**src/rtl/tomasulo_pkg.sv**
```systemverilog
// Shared CDB types: tag/data widths and the FU-result and broadcast records.
// Latency: n/a (types only).
// Backpressure: n/a (types only).
package tomasulo_pkg;

  localparam int TAG_W  = 7;
  localparam int DATA_W = 32;

  typedef struct packed {
    logic [TAG_W-1:0]  tag;
    logic [DATA_W-1:0] wdata;
  } fu_result_t;

  typedef struct packed {
    logic              vld;
    logic [TAG_W-1:0]  tag;
    logic [DATA_W-1:0] wdata;
  } cdb_t;

endpackage

```
**src/rtl/tomasulo_cdb_fifo.sv**
```systemverilog
// Per-FU in-order result buffer feeding the CDB arbiter.
// Latency: a push is visible at head/empty after the capturing edge (no bypass).
// Backpressure: full_r is registered; a push while full_r is dropped and flagged.
// Ports: clk/rst (async active-low); push/push_dat write side; pop removes head;
//        head/empty describe current state; empty_nxt is the post-edge emptiness.
module tomasulo_cdb_fifo
  import tomasulo_pkg::*;
#(
  parameter int FIFO_DEPTH = 2
) (
  input  logic       clk,
  input  logic       rst,
  input  logic       push,
  input  fu_result_t push_dat,
  input  logic       pop,
  output fu_result_t head,
  output logic       empty,
  output logic       empty_nxt,
  output logic       full_r
);

  localparam int PTR_W = (FIFO_DEPTH > 1) ? $clog2(FIFO_DEPTH) : 1;
  localparam int CNT_W = $clog2(FIFO_DEPTH + 1);

  fu_result_t       mem [FIFO_DEPTH];
  logic [PTR_W-1:0] wr_ptr;
  logic [PTR_W-1:0] rd_ptr;
  logic [CNT_W-1:0] cnt;
  logic [CNT_W-1:0] cnt_nxt;
  logic             push_ok;
  logic             pop_ok;

  function automatic logic [PTR_W-1:0] ptr_inc(input logic [PTR_W-1:0] p);
    return (p == PTR_W'(FIFO_DEPTH - 1)) ? '0 : p + 1'b1;
  endfunction

  // Illegal pushes (while full) are simply not accepted.
  assign push_ok   = push & ~full_r;
  assign pop_ok    = pop & ~empty;
  assign cnt_nxt   = cnt + CNT_W'(push_ok) - CNT_W'(pop_ok);
  assign empty     = (cnt == '0);
  assign empty_nxt = (cnt_nxt == '0);
  assign head      = mem[rd_ptr];

  always_ff @(posedge clk or negedge rst) begin
    if (!rst) begin
      wr_ptr <= '0;
      rd_ptr <= '0;
      cnt    <= '0;
      full_r <= 1'b0;
    end else begin
      if (push_ok) wr_ptr <= ptr_inc(wr_ptr);
      if (pop_ok)  rd_ptr <= ptr_inc(rd_ptr);
      cnt    <= cnt_nxt;
      full_r <= (cnt_nxt == CNT_W'(FIFO_DEPTH));
    end
  end

  // Storage needs no reset: occupancy alone decides what is valid.
  always_ff @(posedge clk) begin
    if (push_ok) mem[wr_ptr] <= push_dat;
  end

  always_ff @(posedge clk) begin
    if (rst) begin
      assert (!(push && full_r))
        else $warning("tomasulo_cdb_fifo: push while full dropped");
    end
  end

endmodule

```
**src/rtl/tomasulo_cdb_arb.sv**
```systemverilog
// Round-robin arbiter granting one buffered FU result per cycle onto the CDB.
// Latency: FU push captured at edge t+1, broadcast registered at edge t+2.
// Backpressure: per-FU registered fu_full_r; pushes while full are dropped.
// Ports: clk/rst (async active-low); fu_vld_r/fu_r per-FU result pushes;
//        fu_full_r per-FU buffer full; cdb_r registered broadcast; idle_r quiet.
module tomasulo_cdb_arb
  import tomasulo_pkg::*;
#(
  parameter int N_FU       = 4,
  parameter int FIFO_DEPTH = 2
) (
  input  logic            clk,
  input  logic            rst,
  input  logic [N_FU-1:0] fu_vld_r,
  input  fu_result_t      fu_r [N_FU],
  output logic [N_FU-1:0] fu_full_r,
  output cdb_t            cdb_r,
  output logic            idle_r
);

  localparam int PTR_W = (N_FU > 1) ? $clog2(N_FU) : 1;

  logic [N_FU-1:0]  empty;
  logic [N_FU-1:0]  empty_nxt;
  logic [N_FU-1:0]  pop;
  fu_result_t       head [N_FU];
  logic [PTR_W-1:0] rr_ptr;
  logic [PTR_W-1:0] winner;
  logic             gnt_vld;

  function automatic logic [PTR_W-1:0] wrap_add(input logic [PTR_W-1:0] p, input int k);
    int s;
    s = int'(p) + k;
    if (s >= N_FU) s = s - N_FU;
    return PTR_W'(s);
  endfunction

  for (genvar i = 0; i < N_FU; i++) begin : g_fifo
    tomasulo_cdb_fifo #(
      .FIFO_DEPTH(FIFO_DEPTH)
    ) u_fifo (
      .clk      (clk),
      .rst      (rst),
      .push     (fu_vld_r[i]),
      .push_dat (fu_r[i]),
      .pop      (pop[i]),
      .head     (head[i]),
      .empty    (empty[i]),
      .empty_nxt(empty_nxt[i]),
      .full_r   (fu_full_r[i])
    );
    assign pop[i] = gnt_vld && (winner == PTR_W'(i));
  end

  // Requests come from registered occupancy only, so a push never wins in
  // its own cycle. Search starts at rr_ptr and wraps.
  always_comb begin
    gnt_vld = 1'b0;
    winner  = '0;
    for (int k = 0; k < N_FU; k++) begin
      if (!gnt_vld && !empty[wrap_add(rr_ptr, k)]) begin
        gnt_vld = 1'b1;
        winner  = wrap_add(rr_ptr, k);
      end
    end
  end

  always_ff @(posedge clk or negedge rst) begin
    if (!rst) begin
      rr_ptr <= '0;
      cdb_r  <= '0;
      idle_r <= 1'b1;
    end else begin
      cdb_r.vld <= gnt_vld;
      if (gnt_vld) begin
        rr_ptr      <= wrap_add(winner, 1);
        cdb_r.tag   <= head[winner].tag;
        cdb_r.wdata <= head[winner].wdata;
      end
      idle_r <= (&empty_nxt) && !gnt_vld;
    end
  end

endmodule

```
**config.mk**
```make
export PLATFORM = asap7
export DESIGN_NAME = tomasulo_cdb_arb
export DESIGN_NICKNAME = d
export VERILOG_FILES = /design/src/rtl/tomasulo_pkg.sv /design/src/rtl/tomasulo_cdb_fifo.sv /design/src/rtl/tomasulo_cdb_arb.sv
export SDC_FILE = /design/constraint.sdc
export NUM_CORES = 1
export LEC_CHECK = 0
export ABC_AREA = 0
export BUFFER_PORTS_ARGS = -buffer_cell BUFx4_ASAP7_75t_R
export CORE_MARGIN = 1
export CORE_UTILIZATION = 35
export CORNER = WC
export CTS_CLUSTER_SIZE = 20
export DETAILED_ROUTE_END_ITERATION = 10
export GPL_ROUTABILITY_DRIVEN = 0
export PLACE_DENSITY = 0.53
export SYNTH_ARGS = -nofsm -noshare
export SYNTH_HDL_FRONTEND = slang
export SYNTH_SLANG_ARGS = --single-unit
```
**constraint.sdc**
```tcl
# times in ps, capacitances in fF
create_clock -name clk -period 710 [get_ports clk]
set_input_delay 71 -clock clk [delete_from_list [all_inputs] [get_ports clk]]
set_output_delay 71 -clock clk [all_outputs]
set_load 3 [all_outputs]
```
**asap7_excerpts/config.mk**
```make
# Excerpt of asap7/config.mk
# A value set with ?= is a default, which the design's own settings replace.
export DONT_USE_CELLS          = *x1p*_ASAP7* *xp*_ASAP7*
export DONT_USE_CELLS          += SDF* ICG*
export IO_PLACER_H             ?= M4
export IO_PLACER_V             ?= M5
export PLACE_DENSITY ?= 0.60
export MIN_ROUTING_LAYER       ?= M2
export MIN_CLK_ROUTING_LAYER   ?= M4
export MAX_ROUTING_LAYER       ?= M7
```
**asap7_excerpts/tech.lef**
```lef
# Excerpt of asap7/lef/asap7_tech_1x_201209.lef
LAYER M2
  TYPE ROUTING ;
  DIRECTION HORIZONTAL ;
  WIDTH 0.018 ;
  PITCH 0.045 0.036 ;
END M2
LAYER M3
  TYPE ROUTING ;
  DIRECTION VERTICAL ;
  PITCH 0.036 ;
  WIDTH 0.018 ;
END M3
LAYER M4
  TYPE ROUTING ;
  DIRECTION HORIZONTAL ;
  PITCH 0.048 ;
  WIDTH 0.024 ;
END M4
LAYER M5
  TYPE ROUTING ;
  DIRECTION VERTICAL ;
  PITCH 0.048 ;
  WIDTH 0.024 ;
END M5
LAYER M6
  TYPE ROUTING ;
  DIRECTION HORIZONTAL ;
  PITCH 0.064 ;
  WIDTH 0.032 ;
END M6
LAYER M7
  TYPE ROUTING ;
  DIRECTION VERTICAL ;
  PITCH 0.064 ;
  WIDTH 0.032 ;
  TYPE ROUTING ;
  DIRECTION VERTICAL ;
END M7
# Excerpt of asap7/lef/asap7sc7p5t_28_R_1x_220121a.lef
SITE asap7sc7p5t
  CLASS CORE ;
  SIZE 0.054 BY 0.270 ;
END asap7sc7p5t
```
**asap7_excerpts/setRC.tcl**
```tcl
# Excerpt of asap7/setRC.tcl
# kohm/um and fF/um, for estimates until the routed wires are extracted.
set_layer_rc -layer M2 -resistance 4.62311E-02 -capacitance 1.84542E-01
set_layer_rc -layer M3 -resistance 3.63251E-02 -capacitance 1.53955E-01
set_layer_rc -layer M4 -resistance 2.03083E-02 -capacitance 1.89434E-01
set_layer_rc -layer M5 -resistance 1.93005E-02 -capacitance 1.71593E-01
set_layer_rc -layer M6 -resistance 1.18619E-02 -capacitance 1.76146E-01
set_layer_rc -layer M7 -resistance 1.25311E-02 -capacitance 1.47030E-01
set_wire_rc -signal -resistance 3.23151E-02 -capacitance 1.73323E-01
set_wire_rc -clock -resistance 5.13971E-02 -capacitance 1.44549E-01
```
**asap7_excerpts/cells.lib**
```liberty
/* Parts of the Liberty data used for synthesis and timing (excerpt, values as in the source). It
   holds, for a selection of cell families, the type with the most total area after synthesis of the
   first run. Some cells of the worst setup path after layout of the first run are included. Some of
   that path's arcs have their delay table, with only the index points near the path's slews and
   loads. Where several tables fit an arc's edges, the slowest sets its delay; tables that set no
   delay on this path are left out. All files have the units and conditions of the first. Everything
   else is left out. */
/* asap7/lib/NLDM/asap7sc7p5t_AO_RVT_SS_nldm_211120.lib.gz */
library (asap7sc7p5t_AO_RVT_SS_nldm_211120) {
  delay_model : table_lookup;
  capacitive_load_unit (1,ff);
  leakage_power_unit : "1pW";
  time_unit : "1ps";
  voltage_unit : "1V";
  input_threshold_pct_fall : 50;
  input_threshold_pct_rise : 50;
  nom_temperature : 100;
  nom_voltage : 0.63;
  output_threshold_pct_fall : 50;
  output_threshold_pct_rise : 50;
  slew_lower_threshold_pct_fall : 10;
  slew_lower_threshold_pct_rise : 10;
  slew_upper_threshold_pct_fall : 90;
  slew_upper_threshold_pct_rise : 90;
  operating_conditions (PVT_0P63V_100C) {
    process : 1;
    temperature : 100;
    voltage : 0.63;
  }
  lu_table_template (delay_template_7x7_x1) {
    variable_1 : input_net_transition;
    variable_2 : total_output_net_capacitance;
  }
  cell (AO21x1_ASAP7_75t_R) {
    area : 0.08748;
    leakage_power () {
      value : 1595.57;
    }
    pin (Y) {
      direction : output;
      function : "(A1 * A2) + (B)";
    }
    pin (A1) {
      direction : input;
      capacitance : 0.514506;
    }
    pin (A2) {
      direction : input;
      capacitance : 0.528252;
    }
    pin (B) {
      direction : input;
      capacitance : 0.529141;
    }
  }
  cell (AOI21x1_ASAP7_75t_R) {
    area : 0.11664;
    pin (Y) {
      direction : output;
      function : "(!A1 * !B) + (!A2 * !B)";
      timing () {
        related_pin : "A2";
        timing_sense : negative_unate;
        timing_type : combinational;
        cell_rise (delay_template_7x7_x1) {
          index_1 ("20, 40");
          index_2 ("1.44, 2.88, 5.76");
          values ( \
            "23.4439, 32.6812, 50.951", \
            "28.1972, 37.7186, 55.9967" \
          );
        }
      }
    }
    pin (A1) {
      direction : input;
      capacitance : 1.02945;
    }
    pin (A2) {
      direction : input;
      capacitance : 0.885352;
    }
    pin (B) {
      direction : input;
      capacitance : 1.06635;
    }
  }
}
/* asap7/lib/NLDM/asap7sc7p5t_INVBUF_RVT_SS_nldm_220122.lib.gz */
library (asap7sc7p5t_INVBUF_RVT_SS_nldm_211120) {
  lu_table_template (delay_template_7x7_x1) {
    variable_1 : input_net_transition;
    variable_2 : total_output_net_capacitance;
  }
  cell (BUFx3_ASAP7_75t_R) {
    area : 0.08748;
    pin (Y) {
      direction : output;
      function : "A";
      timing () {
        related_pin : "A";
        timing_sense : positive_unate;
        timing_type : combinational;
        cell_rise (delay_template_7x7_x1) {
          index_1 ("40, 80, 160");
          index_2 ("11.52, 23.04, 46.08");
          values ( \
            "56.9299, 81.7746, 131.14", \
            "67.0602, 91.8163, 141.166", \
            "81.1013, 105.991, 155.123" \
          );
        }
      }
    }
    pin (A) {
      direction : input;
      capacitance : 0.587707;
    }
  }
}
/* asap7/lib/NLDM/asap7sc7p5t_OA_RVT_SS_nldm_211120.lib.gz */
library (asap7sc7p5t_OA_RVT_SS_nldm_211120) {
  lu_table_template (delay_template_7x7_x1) {
    variable_1 : input_net_transition;
    variable_2 : total_output_net_capacitance;
  }
  cell (OA211x2_ASAP7_75t_R) {
    area : 0.11664;
    leakage_power () {
      value : 2244.72;
    }
    pin (Y) {
      direction : output;
      function : "(A1 * B * C) + (A2 * B * C)";
      timing () {
        related_pin : "B";
        timing_sense : positive_unate;
        timing_type : combinational;
        when : "(A1 * !A2 * C)";
        cell_rise (delay_template_7x7_x1) {
          index_1 ("80, 160, 320");
          index_2 ("1.44, 2.88");
          values ( \
            "56.939, 63.5229", \
            "69.511, 76.3504", \
            "85.0829, 92.5913" \
          );
        }
      }
    }
    pin (A1) {
      direction : input;
      capacitance : 0.452518;
    }
    pin (A2) {
      direction : input;
      capacitance : 0.481403;
    }
    pin (B) {
      direction : input;
      capacitance : 0.364942;
    }
    pin (C) {
      direction : input;
      capacitance : 0.375156;
    }
  }
}
/* asap7/lib/NLDM/asap7sc7p5t_SEQ_RVT_SS_nldm_220123.lib */
library (asap7sc7p5t_SEQ_RVT_SS_nldm_220123) {
  cell (DFFHQNx1_ASAP7_75t_R) {
    area : 0.2916;
    leakage_power () {
      value : 3148.24;
    }
    pin (QN) {
      direction : output;
      function : "IQN";
    }
    pin (CLK) {
      direction : input;
      capacitance : 0.446638;
    }
    pin (D) {
      direction : input;
      capacitance : 0.524726;
    }
    ff (IQN,IQNN) {
      clocked_on : "CLK";
      next_state : "!D";
    }
  }
}
/* asap7/lib/NLDM/asap7sc7p5t_SIMPLE_RVT_SS_nldm_211120.lib.gz */
library (asap7sc7p5t_SIMPLE_RVT_SS_nldm_211120) {
  lu_table_template (delay_template_7x7_x1) {
    variable_1 : input_net_transition;
    variable_2 : total_output_net_capacitance;
  }
  cell (AND2x2_ASAP7_75t_R) {
    area : 0.08748;
    leakage_power () {
      value : 2258.46;
    }
    pin (Y) {
      direction : output;
      function : "(A * B)";
      timing () {
        related_pin : "A";
        timing_sense : positive_unate;
        timing_type : combinational;
        cell_fall (delay_template_7x7_x1) {
          index_1 ("80, 160, 320");
          index_2 ("1.44, 2.88");
          values ( \
            "54.4402, 59.4088", \
            "70.7507, 76.2048", \
            "92.7815, 98.9218" \
          );
        }
      }
    }
    pin (A) {
      direction : input;
      capacitance : 0.447496;
    }
    pin (B) {
      direction : input;
      capacitance : 0.490388;
    }
  }
  cell (NOR2x1_ASAP7_75t_R) {
    area : 0.08748;
    leakage_power () {
      value : 1352.53;
    }
    pin (Y) {
      direction : output;
      function : "(!A * !B)";
    }
    pin (A) {
      direction : input;
      capacitance : 0.940205;
    }
    pin (B) {
      direction : input;
      capacitance : 0.955654;
    }
  }
}
```
Yosys cells after proc, flatten, opt, wreduce, memory -nomap -nowiden
Memories as Yosys holds them, arrays and structs flattened.
Cells that the tools add are included.
- $add $sub $neg: 25
- $lt $le $gt $ge: 10
- eq/ne operators: 7
- muxes and demuxes: 40
- bitwise operators: 17
- reduce and logical (&&, ||, !) cells: 24
- operators by type and width (cell ; number):
    $bmux W39 S2 ; 1
    $mux W39 ; 2
    $mux W1 ; 24
    $logic_not A2 Y1 ; 9
    $mux W2 ; 9
    $ge A3 B3 Y1 const B ; 5
    $eq A2 B2 Y1 const B ; 6
    $lt A2 B3 Y1 const B ; 4
    $sub A2 B1 Y2 const B ; 5
    $add A1 B1 Y1 const B ; 8
    $add A2 B1 Y2 ; 4
    $and A1 B1 Y1 ; 8
    $bmux W1 S2 ; 4
    $logic_and A1 B1 Y1 ; 8
    $not A1 Y1 ; 8
    $sub A2 B1 Y2 ; 4
    $add A2 B1 Y3 const B ; 2
    $add A2 B2 Y3 const B ; 2
    $logic_not A1 Y1 ; 6
    $reduce_and A4 Y1 ; 1
    $ge A2 B3 Y1 const B ; 1
    $not A2 Y3 ; 1
    $eq A2 B1 Y1 const B ; 1
- register bits after elaboration: 63
- bits in writable memories: 312
- output and inout port bits: 45
- word-level logic and storage cells: 148
- memories kept: 4
- memory list (name ; words ; width ; read ports ; clocked after memory_dff ; write ports ; RTL line ; RTL):
    g_fifo[0].u_fifo.mem ; 2 ; 39 ; 1 ; 0 ; 1 ; tomasulo_cdb_fifo.sv:25 ; fu_result_t mem [FIFO_DEPTH];
    g_fifo[1].u_fifo.mem ; 2 ; 39 ; 1 ; 0 ; 1 ; tomasulo_cdb_fifo.sv:25 ;
    g_fifo[2].u_fifo.mem ; 2 ; 39 ; 1 ; 0 ; 1 ; tomasulo_cdb_fifo.sv:25 ;
    g_fifo[3].u_fifo.mem ; 2 ; 39 ; 1 ; 0 ; 1 ; tomasulo_cdb_fifo.sv:25 ;

Logic depth before layout (Yosys ltp)
Gate-level depths: netlist of the first run.
- depth in word-level cells: 21
- mapped depth: 9
- mapped depth without buffers: 6

Hierarchy
A second synthesis of the first run with hierarchy kept.
- cells, all modules: 2078
- area total of the unflattened synthesis: 272.077 um^2
- by module, submodules not included (module ; times used ; cells each ; area each (um^2)):
    tomasulo_cdb_fifo (g_fifo[0].u_fifo ...) ; 3 ; 416 ; 54.835
    tomasulo_cdb_fifo (g_fifo[1].u_fifo) ; 1 ; 411 ; 54.383
    tomasulo_cdb_arb ; 1 ; 419 ; 53.188

Worst setup path before layout of the first run
OpenSTA, ideal clock, no wires.
- path type: register to register
- start: reg g_fifo[3].u_fifo.cnt[0]
- end: reg cdb_r[27] in the netlist's numbering
- library setup time: 39.9 ps
- data arrival time: 438.9 ps
- data required time: 670.1 ps
- path slack: 231.1 ps
- cell stages (with the launch flop): 9
- clock period less this slack: 478.9 ps
- cell sequence: DFFASRHQNx1 NAND2x2 OA222x2 AND3x2 NAND2x2 BUFx6f BUFx6f OA211x2 AOI22x1
- word-level cells in the longest chain between the ends: 16
- elaborated cells on any way between the ends: 29
- RTL lines (element ; RTL line ; RTL):
    from (decl) ; tomasulo_cdb_fifo.sv:28 ; logic [CNT_W-1:0] cnt;
    from (signal assigned) ; tomasulo_cdb_fifo.sv:54 ; cnt <= cnt_nxt;
    $logic_not A2 Y1 (*) ; tomasulo_cdb_fifo.sv:41 ; assign empty = (cnt == '0);
    $bmux W1 S2 ; tomasulo_cdb_arb.sv:61 ; if (!gnt_vld && !empty[wrap_add(rr_ptr, k)]) begin
    $mux W1 (implied by the code) ; tomasulo_cdb_arb.sv:61 ;
    $logic_not A1 Y1 ; tomasulo_cdb_arb.sv:61 ;
    $logic_and A1 B1 Y1 ; tomasulo_cdb_arb.sv:61 ;
    $mux W1 ; tomasulo_cdb_arb.sv:61 ;
    $logic_not A1 Y1 ; tomasulo_cdb_arb.sv:61 ;
    $logic_and A1 B1 Y1 ; tomasulo_cdb_arb.sv:61 ;
    $mux W1 ; tomasulo_cdb_arb.sv:61 ;
    $logic_not A1 Y1 ; tomasulo_cdb_arb.sv:61 ;
    $logic_and A1 B1 Y1 ; tomasulo_cdb_arb.sv:61 ;
    $mux W2 ; tomasulo_cdb_arb.sv:61 ;
    $not A2 Y3 (implied by the code) ; tomasulo_cdb_arb.sv:78 ; cdb_r.wdata <= head[winner].wdata;
    $bmux W39 S2 ; tomasulo_cdb_arb.sv:78 ;
    $mux W39 (implied by the code) (2 in a row) ; tomasulo_cdb_arb.sv:78 ;
    to (decl) ; tomasulo_cdb_arb.sv:17 ; output cdb_t cdb_r,
Every way passes the cells marked *; elsewhere a longest branch is shown, timed or not. The select of a mux whose other input is x is not followed.
A chain may end at the register's enable or synchronous reset.

Worst setup path in the final report of the first run
- start: reg g_fifo[3].u_fifo.cnt[0]
- end: reg cdb_r[16] in the netlist's numbering
The elaborated chain is that of the path after synthesis.

Use of the excerpt's cells after synthesis of the first run
- instances and area (library cell ; number ; area (um^2)):
    DFFHQNx1 ; 312 ; 90.979
    AO21x1 ; 388 ; 33.942
    NOR2x1 ; 275 ; 24.057
    OA211x2 ; 117 ; 13.647
    AND2x2 ; 119 ; 10.410
    AOI21x1 ; 3 ; 0.350
    BUFx3 ; 1 ; 0.087
    types not in the excerpt (32) ; 623 ; 71.938
    all cells ; 1838 ; 245.411

Worst setup path after layout of the first run, arc by arc
Extracted parasitics: loads include the wires, and delays are computed at the effective capacitance, not at the whole load.
- path type: register to register
- clock arrival at the launching flip-flop: 134.1 ps
- arc by arc (library cell ; pins ; transitions ; input wire delay (ps) ; input slew (ps) ; load capacitance (fF) ; arc delay (ps)):
    DFFASRHQNx1 ; CLK -> QN ; rise -> fall ; 0.0 ; 22.7 ; 5.18 ; 126.6
    AND2x2 ; A -> Y ; fall -> fall ; 0.3 ; 84.6 ; 1.66 ; 56.1
    AO221x1 ; A1 -> Y ; fall -> fall ; 0.2 ; 19.0 ; 1.53 ; 52.9
    AOI21x1 ; A2 -> Y ; fall -> rise ; 0.1 ; 28.5 ; 4.28 ; 43.5
    BUFx3 ; A -> Y ; rise -> rise ; 0.1 ; 72.9 ; 37.31 ; 109.1
    OA211x2 ; B -> Y ; rise -> rise ; 23.2 ; 211.6 ; 1.15 ; 73.1
    OAI21x1 ; A1 -> Y ; rise -> fall ; 0.1 ; 25.5 ; 1.21 ; 17.8
    AOI22x1 ; B1 -> Y ; fall -> rise ; 0.2 ; 41.4 ; 0.61 ; 26.3
- data arrival time: 663.7 ps
- data required time: 800.9 ps
- path slack: 137.2 ps

==> metrics.md, run 1 <==
| Metric | Value |
|---|---|
| DR WL/cell | 2.37 um |
| DRC Markers | 0 |
| Critical path startpoint | g_fifo[3].u_fifo.cnt[0]$_DFF_PN0_ |
| CTS Buffer Depth | 3 |
| Global-route wire length before repair | 8860 um |
| Row count | 97 |
| Top-count cell post-synth | AO21x1 |
| Library cells used by synthesis | 39 |
| Min-delay worst type | primary input to asynchronous set/reset pin |
| Post-synth ARST share | 16.8% |
| Vias in the first global route | 15600 |
| Worst slew pin tran | 251 ps |
| First-iteration detailed-routing DRC count | 310 |
| Area grow syn2layout | 20.5% |
| Layout fillers | 3499 |
| CP Launch Type | register |
| Unrepaired setup endpoints after global routing | no |
| Clock skew | 15.6 ps |
| Synthesized instance count | 1838 |
| Vias per cell | 6.89 |
| P per Cell Area | 10500 nW/um^2 |
| Worst rel slew slack | 21.5% |
| Launch point of the worst reg-to-reg path | g_fifo[3].u_fifo.cnt[0]$_DFF_PN0_ |
| CTS tree | done |
| Overall Global Routing Usage | 8.69% |
| Latest clock arrival within the worst-skew pair | 139 ps |
| Setup bufs post-CTS | 0 |
| Largest net degree at the start of global routing | 79 |
| HPWL Detailed | 4190 um |
| Number of CTS-inserted buffers | 24 |
| Total gr overflow | 0 |
| CP endpoint | cdb_r[16]$_DFFE_PN0P_ |
| Min cycle time layout | 573 ps |
| Pleak | 3230 nW |
| Max cap viols | 0 |
| VDD IR max | 4640 uV |
| Critical Path Fanout Max | 56 |
| Outcome | finished, final reports clean |
| Final max-slew violation count | 0 |
| Ant. Diodes | 0 |
| Area leader, netlist | DFFHQNx1 |
| Nets@finish | 2437 |
| Final hold violations | 0 |
| Dpl cells | 2241 |
| Worst r2r path cells | 7 |
| Share of cells above drive strength 1 | 35.4% |
| Routed via count | 17500 |
| Mapped cell area | 245 sq um |
| Reg2reg end | cdb_r[16]$_DFFE_PN0P_ |
| Crit path kind | register to register |
| Hold_ws | 6.71 ps |
| Fmax | 1750 MHz |
| Initial Utilization | 35.5% |
| CTS resizes | 0 |
| Placeable Area | 692 sq um |
| CP required | 801 ps |
| Synth Area per Inst | 0.134 sq um |
| Non-filler cells, final | 2536 |
| Flop-to-flop setup slack | 137 ps |
| Cts hold-fix bufs | 194 |
| Pwr Total | 3.10 mW |
| Crit end category | register |
| Die ar. | 811 sq um |
| Commonest cells post-synth | AO21x1 (388), DFFHQNx1 (312), NOR2x1 (275) |
| Clock-pin slew on the worst setup and hold paths | 23 ps |
| Top post-synthesis cells by area | DFFHQNx1 (37%), AO21x1 (14%), NOR2x1 (9.8%) |
| Die W | 28.5 um |
| Post-synthesis sequential area ratio | 46.8% |
| Top_reg_cell synth | DFFHQNx1 |
| Setup violators final | 0 |
| Setup tns final | 0 ps |
| CTS H-tree depth | 1 |
| Final period util | 80.7% |
| Yosys top cell area share | 37.1% |
| DRT Pass-1 Iters | 4 |
| Antenna viol nets, final | 0 |
| Warnings, synthesis | 1 |
| Die Ht | 28.5 um |
| Routed WL | 6020 um |
| Clock Sinks | 375 |
| Top-Level Pins | 207 |
| Port bufs | 206 |
| Critical Path AT | 664 ps |
| #FFs+latches synth | 375 |
| Root buf cell | BUFx8 |
cells in the final DEF (no fill, tap or decap), drive strengths merged, types with 46 or more instances in the layout:
master | synthesis | final
BUF | 142 | 528
AO21 | 389 | 389
DFFHQN | 312 | 312
NOR2 | 275 | 275
INV | 137 | 144
AND2 | 121 | 121
OA211 | 117 | 117
NAND2 | 98 | 98
DFFASRHQN | 63 | 63
TIEHI | 1 | 63
OR3 | 46 | 46
metrics by stage:
step	util (%)	cell area [sq um]	setup WS (ps)
finish	42.8	296	137
global route	42.8	296	113
CTS	42.2	292	144
detailed placement	38.7	268	149
global placement	38.7	268	152
floorplan	-	248	231
where the power goes:
part | switching, mW | internal [mW] | leakage, nW
logic | 0.767 | 0.811 | 1940
registers | 0.181 | 0.957 | 1090
clock network | 0.177 | 0.204 | 195
total | 1.13 | 1.97 | 3230
flip-flops by register name (all words and copies together) (netlist names):
| register | flops |
|---|---|
| g_fifo.u_fifo.rd_ptr | 4 |
| rr_ptr | 2 |
| cdb_r | 40 |
| g_fifo.u_fifo.mem | 312 |
| g_fifo.u_fifo.wr_ptr | 4 |
| g_fifo.u_fifo.cnt | 8 |
| idle_r | 1 |
| g_fifo.u_fifo.full_r | 4 |
worst min path at each step:
stage | from | end | cells after the start
4_1_cts | fu_r[93] | g_fifo[1].u_fifo.mem[0][15]$_DFFE_PP_ | 3
2_1_floorplan | rst | idle_r$_DFF_PN1_ | 0
6_report | rst | g_fifo[2].u_fifo.full_r$_DFF_PN0_ | 3
3_5_place_dp | cdb_r[4]$_DFFE_PN0P_ | cdb_r[4]$_DFFE_PN0P_ | 1
5_1_grt | fu_r[13] | g_fifo[3].u_fifo.mem[1][13]$_DFFE_PP_ | 3
3_3_place_gp | cdb_r[3]$_DFFE_PN0P_ | cdb_r[3]$_DFFE_PN0P_ | 1
area by class of cell:
class | count | area, sq um | area share [%]
sequential | 375 | 115 | 38.8
clock buffer | 37 | 8.86 | 3.00
timing repair buffer | 491 | 42.5 | 14.4
tap | 243 | 7.09 | 2.40
tie | 63 | 2.76 | 0.932
multi-input combinational | 1183 | 113 | 38.2
inverter | 137 | 6.02 | 2.04
clock inverter | 7 | 0.554 | 0.187
per-layer routing:
metal  GRT usage (%)  wire, um  vias up
M7                 0         0        -
M4              1.89       459      152
M3              14.8      2500      821
M1                 -         -     6907
M2              24.6      2890     9591
M6                 0         0        0
M5              1.57       165        0
critical path: stages (launching register included):
cell	delay [ps]
DFFASRHQNx1	127
AND2x2	56
AO221x1	53
AOI21x1	44
BUFx3	109
OA211x2	73
OAI21x1	18
AOI22x1	26
cells by family after synthesis:
logic type	synth area share, %
compound gates	24.4
xor+xnor	1.06
buf+inv	7.11
flops	46.8
other cells	0.0178
simple gates	20.7
Note: power is estimated with default switching activity, not from simulation.
==> inputs of run 2 (changes only) <==
--- a/config.mk
+++ b/config.mk
@@ -13,7 +13,7 @@
 export CTS_CLUSTER_SIZE = 20
 export DETAILED_ROUTE_END_ITERATION = 10
 export GPL_ROUTABILITY_DRIVEN = 0
-export PLACE_DENSITY = 0.53
+export PLACE_DENSITY = 0.55
 export SYNTH_ARGS = -nofsm -noshare
 export SYNTH_HDL_FRONTEND = slang
 export SYNTH_SLANG_ARGS = --single-unit
==> constraint.sdc (replaced) <==
# times in ps, capacitances in fF
create_clock -name clk -period 516 [get_ports clk]
set_input_delay 51.6 -clock clk [delete_from_list [all_inputs] [get_ports clk]]
set_output_delay 51.6 -clock clk [all_outputs]
set_load 3 [all_outputs]
==> run 2 against run 1 <==
Cell count rose by 3.5%. Register-to-register slack worse by 130 ps. Final area increased by 2.4%. Critical path depth is the same. Critical endpoint is now g_fifo[3].u_fifo.full_r$_DFF_PN0_. Routed wire length fell by 0.47%.
==> metrics.md, run 2 (synthesized netlist as in run 1, its figures left out) <==
| Metric | Value |
|---|---|
| Outcome | finished, final reports clean |
| Worst slew pin tran | 217 ps (-34.4 ps) |
| Reg2reg end | g_fifo[3].u_fifo.full_r$_DFF_PN0_ |
| Unrepaired setup endpoints after global routing | yes |
| Latest clock arrival within the worst-skew pair | 133 ps (-6 ps) |
| Flop-to-flop setup slack | 3 ps (-134 ps) |
| Worst Hold Depth | 5 |
| P per Cell Area | 14200 nW/um^2 (+36%) |
| Slowest cell delay on critical path | 112 ps (-15 ps) |
| Min cycle time layout | 513 ps (-59.7 ps) |
| Root buf cell | BUFx8 |
| Row count | 97 (unchanged) |
| Flop pwr share | 36.2% (-0.5 points) |
| Clock Sinks | 375 (unchanged) |
| Crit end category | register |
| Clock power frac | 11.2% (-1.1 points) |
| Nets@finish | 2530 (+3.8%) |
| Net Sw Frac | 36.4% (+0.062 points) |
| Placeable Area | 692 sq um (unchanged) |
| CTS Buffer Depth | 3 (unchanged) |
| Fmax | 1950 MHz (+12%) |
| Largest reg by FF count | g_fifo.u_fifo.mem |
| DR WL/cell | 2.28 um (-3.8%) |
| CP required | 620 ps (-181 ps) |
| Max cap viols | 0 (unchanged) |
| Final max-slew violation count | 0 (unchanged) |
| Final period util | 99.4% (+19 points) |
| Launch point of the worst reg-to-reg path | g_fifo[3].u_fifo.cnt[0]$_DFF_PN0_ |
| Routed WL | 5990 um (-0.47%) |
| Internal power | 2.73 mW (+39%) |
| Number of CTS-inserted buffers | 23 (-4.2%) |
| Largest net degree at the start of global routing | 79 (unchanged) |
| DRC Markers | 0 (unchanged) |
| CTS H-tree depth | 1 (unchanged) |
| Hold path endpoint | g_fifo[2].u_fifo.mem[0][38]$_DFFE_PP_ |
| Critical Path Fanout Max | 7 (-88%) |
| Flip-flop and latch area | 115 sq um (unchanged) |
| Min-delay src | fu_r[77] |
| Die ar. | 811 sq um (unchanged) |
| Worst r2r path cells | 7 (unchanged) |
| Min-delay worst type | primary input to register |
| Share of cells above drive strength 1 | 37.8% (+2.4 points) |
| Worst rel slew slack | 32.3% (+11 points) |
| Gate power share | 52.6% (+1.6 points) |
| DP Area | 270 sq um (+0.82%) |
| Vias per cell | 6.83 (-0.91%) |
| Overall Global Routing Usage | 8.66% (-0.031 points) |
| CP Launch Type | register |
| Pleak | 3340 nW (+3.3%) |
| Top-Level Pins | 207 (unchanged) |
| Sw power | 1.56 mW (+39%) |
| Setup tns final | 0 ps (unchanged) |
| Area grow syn2layout | 23.3% |
| VDD IR max | 5600 uV (+21%) |
| Design Area, Final | 303 sq um (+2.4%) |
| Critical Path AT | 617 ps (-46 ps) |
| CTS tree | done |
| Largest registers | g_fifo.u_fifo.mem: 312 flops, cdb_r: 40 flops, g_fifo.u_fifo.cnt: 8 flops |
| Layout fillers | 3656 (+4.5%) |
| Commonest cells after routing, fill and taps aside | AO21x1 (388), BUFx2 (350), DFFHQNx1 (312) |
| Port bufs | 206 (unchanged) |
| Final hold violations | 0 (unchanged) |
| HPWL Detailed | 4170 um (-0.42%) |
| Die W | 28.5 um (unchanged) |
| Cells along the critical path | AND2x2 > AO221x1 > AOI21x1 > BUFx2 > AND2x4 > XNOR2x1 > AND5x2 |
| Total gr overflow | 0 (unchanged) |
| Setup violators final | 0 (unchanged) |
| DRT Pass-1 Iters | 4 (unchanged) |
| Antenna viol nets, final | 0 (unchanged) |
| Clock-pin slew on the worst setup and hold paths | 23 ps (about the same) |
| Die Ht | 28.5 um (unchanged) |
| Most common cell after layout, fill and taps aside | AO21x1 |
| Multi-input gate area | 113 sq um (+0.13%) |
| Max reg flops | 312 (unchanged) |
| Global-route wire length before repair | 8990 um (+1.4%) |
| Slowest CP cell | DFFASRHQNx1 |
| Final core occ | 43.8% (+1.0 points) |
| First-iteration detailed-routing DRC count | 400 (+29%) |
| Vias in the first global route | 16300 (+4.9%) |
| Initial Utilization | 35.5% (unchanged) |
| Clock skew | 13.0 ps (-2.61 ps) |
| Routed via count | 17900 (+2.5%) |
| Crit path kind | register to register |
| Ant. Diodes | 0 (unchanged) |
[run 2: changes by cell type in the layout (fill, tap and decap cells not counted), sizes merged]
| cell | before | now |
|---|---|---|
| BUF | 528 | 618 |
| INV | 144 | 141 |
| NAND2 | 98 | 99 |
[run 2: through the flow]
stage / hold slack, ps / power (mW) / std cells / setup slack [ps]
4_1_cts: 0.677 / 4.28 / 2616 / 5.72
2_1_floorplan: 8.76 / 3.44 / 1900 / 37.1
3_5_place_dp: 84.2 / 3.77 / 2259 / 13.8
6_report: 10.1 / 4.30 / 2624 / 2.88
5_1_grt: 2.19 / 4.47 / 2624 / -8.08
3_3_place_gp: 84.0 / 3.76 / 2259 / 21.4
[run 2: what timing repair did]
| action | 4_1_cts | 5_1_grt |
|---|---|---|
| setup buffers | 0 | 6 |
| hold buffers | 319 | 0 |
| endpoints found under the setup margin | 0 | 35 |
| endpoints found under the hold margin | 367 | 0 |
[run 2: worst max path at each step]
| stage | startpoint | to | slack, ps |
|---|---|---|---|
| after floorplan | g_fifo[3].u_fifo.cnt[0]$_DFF_PN0_ | cdb_r[28]$_DFFE_PN0P_ | 37 |
| after global placement | g_fifo[0].u_fifo.cnt[1]$_DFF_PN0_ | g_fifo[0].u_fifo.full_r$_DFF_PN0_ | 21 |
| after detailed placement | g_fifo[0].u_fifo.cnt[1]$_DFF_PN0_ | g_fifo[0].u_fifo.full_r$_DFF_PN0_ | 14 |
| after CTS | g_fifo[0].u_fifo.cnt[1]$_DFF_PN0_ | cdb_r[9]$_DFFE_PN0P_ | 6 |
| after global routing | g_fifo[3].u_fifo.cnt[0]$_DFF_PN0_ | g_fifo[1].u_fifo.full_r$_DFF_PN0_ | -8 |
| final | g_fifo[3].u_fifo.cnt[0]$_DFF_PN0_ | g_fifo[3].u_fifo.full_r$_DFF_PN0_ | 3 |
[run 2: per-layer routing]
layer	vias to the layer above	wire (um)	part of all wire (%)	GRT usage [%]
M1	7090	-	-	-
M2	9763	2860	48	24.7
M3	914	2490	42	15.0
M4	145	493	8.2	1.63
M5	0	149	2.5	1.45
M6	0	0	0	0
M7	-	0	0	0
[run 2: cell type report]
class / instances / area share (%)
clock buffers: 34 / 2.63
clock inverters: 4 / 0.0915
inverters: 137 / 1.99
multi-input cells: 1184 / 37.4
flip-flops and latches: 375 / 37.9
well taps: 243 / 2.34
tie cells: 63 / 0.910
repair buffers: 584 / 16.7
[run 2: critical path, delay by kind of cell (launching register included)]
kind	cells	cell delay (ps)
buffers and inverters	1	65
xor gates and xnor gates	1	42
and+or+nand+nor	3	155
AOI/OAI and AO/OA	2	111
DFF	1	112
[run 2: power groups by stage]
stage / clock (mW) / combinational (mW) / sequential, mW
finish: 0.482 / 2.26 / 1.56
global route: 0.512 / 2.38 / 1.58
CTS: 0.490 / 2.23 / 1.56
detailed placement: 0 / 2.19 / 1.58
global placement: 0 / 2.18 / 1.58
floorplan: 0 / 1.89 / 1.55
==> inputs of run 3 (changes only) <==
--- a/config.mk
+++ b/config.mk
@@ -8,12 +8,12 @@
 export ABC_AREA = 0
 export BUFFER_PORTS_ARGS = -buffer_cell BUFx4_ASAP7_75t_R
 export CORE_MARGIN = 1
-export CORE_UTILIZATION = 35
+export CORE_UTILIZATION = 54
 export CORNER = WC
 export CTS_CLUSTER_SIZE = 20
 export DETAILED_ROUTE_END_ITERATION = 10
 export GPL_ROUTABILITY_DRIVEN = 0
-export PLACE_DENSITY = 0.55
+export PLACE_DENSITY = 0.78
 export SYNTH_ARGS = -nofsm -noshare
 export SYNTH_HDL_FRONTEND = slang
 export SYNTH_SLANG_ARGS = --single-unit
==> run 3 against run 2 <==
Largest cell class unchanged. Clock skew is 0.29 ps lower. Cell count is 3.3% lower. First-iteration DRC count is 4.0% higher. Final area is 1.0% lower.
==> metrics.md, run 3 (synthesized netlist as in run 1, its figures left out) <==
| Metric | Value |
|---|---|
| Outcome | finished, final reports clean |
| Vias in the first global route | 16500 (+1.2%) |
| Gate power share | 52.4% (-0.2 points) |
| Top-Level Pins | 207 (unchanged) |
| CTS tree | done |
| Initial Utilization | 54.8% (+19 points) |
| Largest registers | g_fifo.u_fifo.mem: 312 flops, cdb_r: 40 flops, g_fifo.u_fifo.cnt: 8 flops |
| Min-delay worst type | primary input to register |
| Total gr overflow | 0 (unchanged) |
| Clock-pin slew on the worst setup and hold paths | 22 ps (about the same) |
| CP top delay family | simple AND/OR/NAND/NOR gates |
| Root buf cell | BUFx8 |
| DRC Markers | 0 (unchanged) |
| Overall Global Routing Usage | 11.7% (+3.1 points) |
| WP buf/inv | 1 (unchanged) |
| Nets@finish | 2531 (+0.040%) |
| Final core occ | 66.9% (+23 points) |
| Net Sw Frac | 35.9% (-0.43 points) |
| Pleak | 3320 nW (-0.55%) |
| Clock Sinks | 375 (unchanged) |
| Pwr Total | 4.24 mW (-1.4%) |
| Flop-to-flop setup slack | 5 ps (+2 ps) |
| Area grow syn2layout | 22.1% |
| Placeable Area | 448 sq um (-35%) |
| HPWL Detailed | 3720 um (-11%) |
| Clock power frac | 11.0% (-0.2 points) |
| Share of cells above drive strength 1 | 37.8% (+0.042 points) |
| Die W | 23.3 um (-18%) |
| First-iteration detailed-routing DRC count | 416 (+4.0%) |
| Die ar. | 544 sq um (-33%) |
| DRT Pass-1 Iters | 6 (+2) |
| CP required | 615 ps (-5 ps) |
| Worst rel slew slack | 20.0% (-12 points) |
| Die Ht | 23.3 um (-18%) |
| Internal power | 2.72 mW (-0.72%) |
| Max cap viols | 0 (unchanged) |
| Final period util | 99.0% (-0.45 points) |
| Setup violators final | 0 (unchanged) |
| Final max-slew violation count | 0 (unchanged) |
| Unrepaired setup endpoints after global routing | yes |
| Cells along the critical path | AND2x2 > AO221x1 > AOI21x1 > BUFx5 > NAND2x1 > XNOR2x2 > AND4x2 |
| Slowest CP cell | DFFASRHQNx1 |
| Antenna viol nets, final | 0 (unchanged) |
| Min cycle time layout | 511 ps (-2.32 ps) |
| CP Launch Type | register |
| Port bufs | 206 (unchanged) |
| Hold_ws | 9.29 ps (-0.821 ps) |
| Latest clock arrival within the worst-skew pair | 132 ps (about the same) |
| CTS Buffer Depth | 3 (unchanged) |
| Routed WL | 5340 um (-11%) |
| Fmax | 1960 MHz (+0.45%) |
| Clock skew | 12.7 ps (-0.294 ps) |
| Commonest cells after routing, fill and taps aside | AO21x1 (388), BUFx2 (366), DFFHQNx1 (312) |
| Number of CTS-inserted buffers | 22 (-4.3%) |
| Row count | 78 (-20%) |
| Crit path kind | register to register |
| Largest net degree at the start of global routing | 79 (unchanged) |
| VDD IR max | 6420 uV (+15%) |
| Critical Path Fanout Max | 31 (+24) |
| Max reg flops | 312 (unchanged) |
| Most common cell after layout, fill and taps aside | AO21x1 |
| Crit end category | register |
| Slowest cell delay on critical path | 111 ps (about the same) |
| Final hold violations | 0 (unchanged) |
| Flop pwr share | 36.6% (+0.4 points) |
| Worst slew pin tran | 256 ps (+39.1 ps) |
| Routed via count | 17800 (-0.40%) |
| Ant. Diodes | 0 (unchanged) |
| Vias per cell | 7.03 (+3.0%) |
| CTS H-tree depth | 1 (unchanged) |
| P per Cell Area | 14200 nW/um^2 (-0.36%) |
| DR WL/cell | 2.11 um (-7.7%) |
| Global-route wire length before repair | 8380 um (-6.8%) |
| Critical Path AT | 610 ps (-7 ps) |
| Sw power | 1.53 mW (-2.5%) |
| Largest reg by FF count | g_fifo.u_fifo.mem |
[run 3: routing by layer]
| metal | part of all wire [%] | vias to the layer above | wire length (um) | global-route usage, % |
|---|---|---|---|---|
| M2 | 42 | 9559 | 2220 | 31.3 |
| M5 | 2.5 | 0 | 131 | 1.82 |
| M4 | 11 | 145 | 574 | 2.36 |
| M1 | - | 7091 | - | - |
| M3 | 45 | 1046 | 2410 | 22.2 |
| M7 | 0 | - | 0 | 0 |
| M6 | 0 | 0 | 0 | 0 |
[run 3: power by group through the flow]
stage	Combinational, mW	Sequential [mW]	Clock (mW)
final	2.22	1.55	0.467
after global routing	2.33	1.57	0.490
after CTS	2.21	1.55	0.469
after detailed placement	2.16	1.57	0
after global placement	2.14	1.57	0
after floorplan	1.89	1.55	0
[run 3: final cells by class]
type	count	area, sq um
flip-flops and latches	375	115
inverters	137	6.02
clock buffers	36	7.93
fillers	2339	148
multi-input cells	1183	113
tie cells	63	2.76
repair buffers	587	50.3
well taps	156	4.55
[run 3: through the flow]
step	area [sq um]	worst slack [ps]	TNS, ps	std cells
2_1_floorplan	248	37.1	0	1900
3_3_place_gp	268	7.11	0	2182
3_5_place_dp	268	-1.15	-1.15	2182
4_1_cts	299	6.92	0	2537
5_1_grt	300	-6.01	-29.1	2537
6_report	300	5.20	0	2537
[run 3: tightest hold or removal path, delay by kind of cell]
kind | cells | cell delay (ps)
compound gates | 1 | 23
simple gates | 1 | 13
buf+inv | 3 | 74
[run 3: what timing repair did]
action,4_1_cts,5_1_grt
endpoints found under the setup margin,20,12
setup buffers,0,0
endpoints found under the hold margin,367,0
hold buffers,319,0
[run 3: final timing paths]
check,start,to,cells after the start
worst min register to register,cdb_r[10]$_DFFE_PN0P_,cdb_r[10]$_DFFE_PN0P_,1
max in group asynchronous,rst,cdb_r[17]$_DFFE_PN0P_,5
worst max-delay path,g_fifo[3].u_fifo.cnt[0]$_DFF_PN0_,g_fifo[1].u_fifo.full_r$_DFF_PN0_,7
worst min-delay path,fu_r[77],g_fifo[2].u_fifo.mem[0][38]$_DFFE_PP_,5
min in group asynchronous,rst,idle_r$_DFF_PN1_,5
worst max register to register,g_fifo[3].u_fifo.cnt[0]$_DFF_PN0_,g_fifo[1].u_fifo.full_r$_DFF_PN0_,7
